`src/rtl/sevenseg_mux.sv`:
```
// sevenseg_mux: four-digit multiplexed seven-segment driver.
// A 2-bit scan index selects one digit at a time. The anode and segment
// outputs are registered from the post-update index, so a change in the
// index or in a digit value reaches the outputs one clock later.
// Optional feature: define SEVENSEG_LZ_BLANK_EN to blank leading zeros.
// The rightmost digit is never blanked, and blanked digits keep their
// anode slot in the scan.
module sevenseg_mux #(
  parameter int AN_ACTIVE_LOW  = 1,
  parameter int SEG_ACTIVE_LOW = 1
) (
  input  logic       clk,
  input  logic       rst,
  input  logic       scan_en,
  input  logic [3:0] d3,
  input  logic [3:0] d2,
  input  logic [3:0] d1,
  input  logic [3:0] d0,
  output logic [3:0] an,
  output logic [6:0] seg
);

  localparam logic [3:0] AN_OFF  = (AN_ACTIVE_LOW  != 0) ? 4'hF  : 4'h0;
  localparam logic [6:0] SEG_OFF = (SEG_ACTIVE_LOW != 0) ? 7'h7F : 7'h00;

  // Hex digit to segment pattern, active-low form, bit order gfedcba.
  function automatic logic [6:0] seg_decode_n(input logic [3:0] v);
    logic [6:0] s;
    case (v)
      4'h0:    s = 7'h40;
      4'h1:    s = 7'h79;
      4'h2:    s = 7'h24;
      4'h3:    s = 7'h30;
      4'h4:    s = 7'h19;
      4'h5:    s = 7'h12;
      4'h6:    s = 7'h02;
      4'h7:    s = 7'h78;
      4'h8:    s = 7'h00;
      4'h9:    s = 7'h10;
      4'hA:    s = 7'h08;
      4'hB:    s = 7'h03;
      4'hC:    s = 7'h46;
      4'hD:    s = 7'h21;
      4'hE:    s = 7'h06;
      default: s = 7'h0E;
    endcase
    return s;
  endfunction

  // One-hot-low anode pattern for a scan index.
  function automatic logic [3:0] an_decode_n(input logic [1:0] i);
    return ~(4'b0001 << i);
  endfunction

  logic [1:0] r_idx;
  logic [3:0] r_an_p1;
  logic [6:0] r_seg_p1;

  logic [1:0] w_idx_nx;
  logic [3:0] w_digit;
  logic       w_blank;
  logic [3:0] w_an_n;
  logic [6:0] w_seg_n;
  logic [3:0] w_an_nx;
  logic [6:0] w_seg_nx;

  // Next scan index: step with wrap on each enabled clock, otherwise hold.
  always_comb begin
    w_idx_nx = r_idx;
    if (scan_en) w_idx_nx = r_idx + 2'd1;
  end

  // Select the digit addressed by the post-update index.
  always_comb begin
    case (w_idx_nx)
      2'd0:    w_digit = d0;
      2'd1:    w_digit = d1;
      2'd2:    w_digit = d2;
      default: w_digit = d3;
    endcase
  end

  // Leading-zero blanking: digit i>0 goes dark when it and all higher digits are 0.
  always_comb begin
    w_blank = 1'b0;
`ifdef SEVENSEG_LZ_BLANK_EN
    case (w_idx_nx)
      2'd3:    w_blank = (d3 == 4'h0);
      2'd2:    w_blank = (d3 == 4'h0) && (d2 == 4'h0);
      2'd1:    w_blank = (d3 == 4'h0) && (d2 == 4'h0) && (d1 == 4'h0);
      default: w_blank = 1'b0;
    endcase
`endif
  end

  // Build the output patterns in active-low form, then apply polarity.
  always_comb begin
    w_an_n   = an_decode_n(w_idx_nx);
    w_seg_n  = w_blank ? 7'h7F : seg_decode_n(w_digit);
    w_an_nx  = (AN_ACTIVE_LOW  != 0) ? w_an_n  : ~w_an_n;
    w_seg_nx = (SEG_ACTIVE_LOW != 0) ? w_seg_n : ~w_seg_n;
  end

  // Scan index and registered outputs; reset blanks the display and ignores scan_en.
  always_ff @(posedge clk) begin
    if (rst) begin
      r_idx    <= 2'd0;
      r_an_p1  <= AN_OFF;
      r_seg_p1 <= SEG_OFF;
    end else begin
      r_idx    <= w_idx_nx;
      r_an_p1  <= w_an_nx;
      r_seg_p1 <= w_seg_nx;
    end
  end

  assign an  = r_an_p1;
  assign seg = r_seg_p1;

endmodule

```
`config.mk`:
```
export PLATFORM = asap7
export DESIGN_NAME = sevenseg_mux
export DESIGN_NICKNAME = d
export VERILOG_FILES = /design/src/rtl/sevenseg_mux.sv
export SDC_FILE = /design/constraint.sdc
export NUM_CORES = 1
export LEC_CHECK = 0
export BUFFER_PORTS_ARGS = -buffer_cell BUFx2_ASAP7_75t_R
export CAP_MARGIN = 40
export CORE_UTILIZATION = 55
export CORNER = BC
export CTS_CLUSTER_DIAMETER = 15
export DETAILED_ROUTE_END_ITERATION = 16
export PLACE_DENSITY_LB_ADDON = 0.25
export SLEW_MARGIN = 20
export SYNTH_ARGS = -nofsm -noshare
export SYNTH_HDL_FRONTEND = slang
export SYNTH_SLANG_ARGS = --single-unit
```
`constraint.sdc`:
```
# times in ps, capacitances in fF
create_clock -name clk -period 340 [get_ports clk]
set_input_delay 0 -clock clk [delete_from_list [all_inputs] [get_ports clk]]
set_output_delay 0 -clock clk [all_outputs]
set_load 2 [all_outputs]
```
After elaboration in Yosys (flattened, before gate mapping)
Memory sizes are Yosys's and may differ from the RTL's. A register that Yosys moved wholly into a read port is not among the register bits.
Cells that the tools add are included.
{"block": "word_totals", "regBits": 6, "rom_bits": 112, "input_bits": 19, "output_inout_bits": 11, "word_cells": 11, "mem_count": 1}
{"memory": "(no name shown)", "words": 16, "word_bits": 7, "read_ports": 1, "rd_clocked_by_memory_dff": 1, "write_ports": 0, "line": "29", "rtl": "case (v)"}
{"block": "op_classes", "addsub": 1, "n_eq_ne": 2, "shift": 1, "mux": 2, "bitwise_logic": 1, "reduce_logical": 1}
{"cell": "$pmux 4 s3", "n": 1}
{"cell": "$not 4->4", "n": 1}
{"cell": "$shl 1x2->4 const A", "n": 1}
{"cell": "$add 2x1->2 const B", "n": 1}
{"cell": "$eq 2x1->1 const B", "n": 1}
{"cell": "$eq 2x2->1 const B", "n": 1}
{"cell": "$logic_not 2->1", "n": 1}
{"cell": "$mux 2", "n": 1}

Depth between registers and ports, before layout
{"block": "logic_depth", "ltp_word": 4, "mapped_depth": 7}

Least setup slack after synthesis
OpenSTA, ideal clock, no wires.
{"block": "synth_timing", "kind": "register -> register", "start": "register r_idx[0]", "end": "register r_seg_p1[0] (netlist: seg[0])", "setup_time_ps": 15.3, "arrival_time_ps": 189.7, "slack_ps": 135.0, "path_stages_with_launch": 8, "synth_period_minus_slack_ps": 205.0, "cell_sequence": "DFFHQNx1 -> BUFx6f -> INVx1 -> OR3x1 -> AO21x1 -> NAND2x1 -> XNOR2x2 -> AO221x1"}
{"block": "synth_between", "elab_chain_len": 4, "word_cells_on_any_way": 6}
{"item": "start, declared", "line": "55", "rtl": "logic [1:0] r_idx;"}
{"item": "start signal, assigned", "line": "111", "rtl": "r_idx <= w_idx_nx;"}
{"item": "$add 2x1->2", "line": "70", "rtl": "if (scan_en) w_idx_nx = r_idx + 2'd1;"}
{"item": "$mux 2 *", "line": "70"}
{"item": "$eq 2x2->1 (tied with other cells)", "line": "75", "rtl": "case (w_idx_nx)"}
{"item": "$pmux 4 s3 *", "line": "75"}
{"item": "end, declared", "line": "57", "rtl": "logic [6:0] r_seg_p1;"}
Every way passes the cells marked *; elsewhere a longest branch is shown, timed or not.
A chain may end at the register's enable or synchronous reset.

Final worst setup path
Ends and elaborated chain as after synthesis.

==> metrics.cfg <==
[run_status]
outcome = complete, no violations

[placed_design]
place_hpwl_um = 211.9
dpl_cell_area_um2 = 15.73
buffer_ports.inserted = 29
dp.cells = 174
gp_routability_congestion = 0.4889

[worst_setup_path]
setup.worst_path.class = reg2reg
timing.critical_path.required_ps = 363
rr_startpoint = r_idx[0]$_SDFF_PP0_
setup.worst_path.end_class = flip-flop
start_kind = flip-flop
cp_data_arrival_time_ps = 259
timing.critical_path.slowest_cell_delay_ps = 63
crit_slowest_cell = DFFHQNx1_ASAP7_75t_R
ff2ff_setup_slack_ps = 104
crit_fanout = 10
cp-startpoint = r_idx[0]$_SDFF_PP0_
critical_path.cell_chain = INVx1 -> OR3x1 -> AO21x1 -> NAND2x1 -> XNOR2x2 -> AO221x1

[logic_synthesis]
sequential_area_share_after_synthesis = 0.2842
syn-cell-area_um2 = 13.34
synthesis_warnings = 1
synth.ff_latch_count = 13
netlist_instances = 116
asyncSetResetFlopFracSynth = 0
synth_nets = 135
synth.avg_cell_area_um2 = 0.1150
synth.lib_cells_used.distinct = 25
synth-main-ff-cell = DFFHQNx1_ASAP7_75t_R

[clock_network]
cts_resized = 0
clockRootBuffer = BUFx2_ASAP7_75t_R
clk_latency_ps = 31
htree_levels = 1
cts_setup_buffers = 0
cts_num_sinks = 13
cts_inserted_buffers = 3
cts_tree = built
clock_pin_slew_on_the_worst_setup_and_hold_paths_ps = 18
maximum_root_to_sink_buffer_count = 2

[routing]
m3_length_um = 125
drt_iter0_drc = 21
vias_per_cell = 5.944
antenna_left = 0
drcViolationCount = 0
wl_per_cell_um = 1.458
wl_m2_um = 97
detail_route.first_pass.iterations = 4
m4_wirelength_um = 24
detail_route.wirelength_um = 261
vias = 1064

[job]
total_of_max_cap_violations = 0

[min_path]
hold_path.class = in2reg
worstHoldStart = rst

[sta]
clock-skew-final_ps = 1.630
maxSlewHeadroom = 0.8104
tightest_slew_ps = 60.68
timing.final.hold_violations = 0
setup_violations = 0
final_period_minus_worst_setup_slack_ps = 235.6
grt_setup_unrepaired = no
post_route_setup_tns_ps = 0
final_min_period_over_clock_period = 0.6930
timing_limited_maximum_frequency_ghz = 4.244
report.final.slew_viol_count = 0

[power]
powerDensity_mw_per_mm2 = 12230
power.ir.vdd_worst_uv = 3893
power_leakage_uw = 0.009879

[global_route]
vias_in_the_first_global_route = 1066
grt_remaining_overflow = 0
pin_count_of_the_biggest_net_entering_global_routing = 18
grt_pass1_wl_um = 452
globalRouteTotalUtil = 0.07161

[floorplan]
design.core.area_um2 = 22.31
start_util = 0.5981
top_level_ports = 30
die_height_um = 6.925
row_count = 17
fp.dieArea_um2 = 47.96
die_width_um = 6.925

[cells_and_area]
instances_no_fill = 179
final_net_count = 165
final_design_area_no_fill_um2 = 16.10
diodes = 0
final_layout_size_suffix_gt1_frac = 0.4000
area_growth_pct = 20.65

## per-stage QoR
stage | util | hold WS, ps | power, uW | worst slack (ps)
floorplan | - | 6.341 | 148.7 | 135.0
global placement | 0.7052 | 25.69 | 162.8 | 109.2
detailed placement | 0.7052 | 25.53 | 163.9 | 103.6
CTS | 0.7216 | 3.293 | 196.8 | 106.5
global route | 0.7216 | 3.586 | 203.0 | 96.88
finish | 0.7216 | 3.830 | 196.9 | 104.4
## routing by layer
layer,global-route usage,share of wire
M2,0.1487,0.37
M6,0,0
M5,0.04028,0.050
M3,0.1424,0.48
M7,0,0
M4,0.01801,0.092
## timing repair
item                                   CTS  global route
hold buffers                             1             0
setup endpoints to repair                0             0
endpoints found under the hold margin   11             0
## cell usage in the layout, fill, tap and decap left out
cell type,n
OR4x1_ASAP7_75t_R,3
OA211x2_ASAP7_75t_R,6
XNOR2x1_ASAP7_75t_R,1
BUFx2_ASAP7_75t_R,34
XOR2x2_ASAP7_75t_R,1
MAJx2_ASAP7_75t_R,1
DFFHQNx1_ASAP7_75t_R,13
AND3x1_ASAP7_75t_R,8
AO21x1_ASAP7_75t_R,8
OR3x1_ASAP7_75t_R,7
NOR2x1_ASAP7_75t_R,2
AO221x1_ASAP7_75t_R,5
NAND2x1_ASAP7_75t_R,9
INVx1_ASAP7_75t_R,22
XNOR2x2_ASAP7_75t_R,2
INVx2_ASAP7_75t_R,1
AO21x2_ASAP7_75t_R,1
AND4x1_ASAP7_75t_R,6
AOI22x1_ASAP7_75t_R,1
AND2x2_ASAP7_75t_R,11
AOI211x1_ASAP7_75t_R,2
AND2x4_ASAP7_75t_R,1
## layout make-up
class | instances | area (um2)
multi-input combinational | 75 | 7.815
fill | 141 | 6.211
sequential | 13 | 3.791
timing repair buffer | 30 | 2.187
inverter | 23 | 1.021
tap | 34 | 0.9914
clock buffer | 4 | 0.2916
## critical path: cells and delay by family, from the launching register on
family | cells | cell delay (ps)
flip-flops | 1 | 63
AND/OR/NAND/NOR | 2 | 57
AO/OA/AOI/OAI | 2 | 48
buffers and inverters | 1 | 31
XOR/XNOR | 1 | 28
## cells by family after synthesis
family	share of synthesized area
buf+inv	0.1301
fa+ha+maj	0.009836
compound gates	0.2044
flops	0.2842
xor+xnor	0.04918
simple gates	0.3224
## final timing paths
check | endpoint | depth (start not counted)
worst max-delay path | seg[0]$_SDFF_PP1_ | 6
worst min-delay path | an[0]$_SDFF_PP1_ | 3
worst max register to register | seg[0]$_SDFF_PP1_ | 6
worst min register to register | an[3]$_SDFF_PP1_ | 1
## power by group
part / internal, uW / leakage, uW / switching [uW]
clock: 15.6 / 0.000174 / 19.0
sequential: 69.1 / 0.00186 / 4.36
combinational: 46.1 / 0.00785 / 42.6
total: 131 / 0.00988 / 66.0
## registers in the layout (all words and copies together) (netlist names)
name	count
seg	7
r_idx	2
an	4
## cell usage after synthesis (2+ instances only)
master / count / share of area
AND2x2_ASAP7_75t_R: 11 / 0.072
AND3x1_ASAP7_75t_R: 8 / 0.052
AND4x1_ASAP7_75t_R: 6 / 0.046
AO21x1_ASAP7_75t_R: 8 / 0.052
AO221x1_ASAP7_75t_R: 5 / 0.055
AOI211x1_ASAP7_75t_R: 2 / 0.026
BUFx6f_ASAP7_75t_R: 2 / 0.022
DFFHQNx1_ASAP7_75t_R: 13 / 0.28
INVx1_ASAP7_75t_R: 22 / 0.072
NAND2x1_ASAP7_75t_R: 9 / 0.059
NOR2x1_ASAP7_75t_R: 2 / 0.013
OA211x2_ASAP7_75t_R: 6 / 0.052
OR3x1_ASAP7_75t_R: 7 / 0.046
OR4x1_ASAP7_75t_R: 3 / 0.023
XNOR2x2_ASAP7_75t_R: 2 / 0.024
Power figures use the tool's default switching activity.
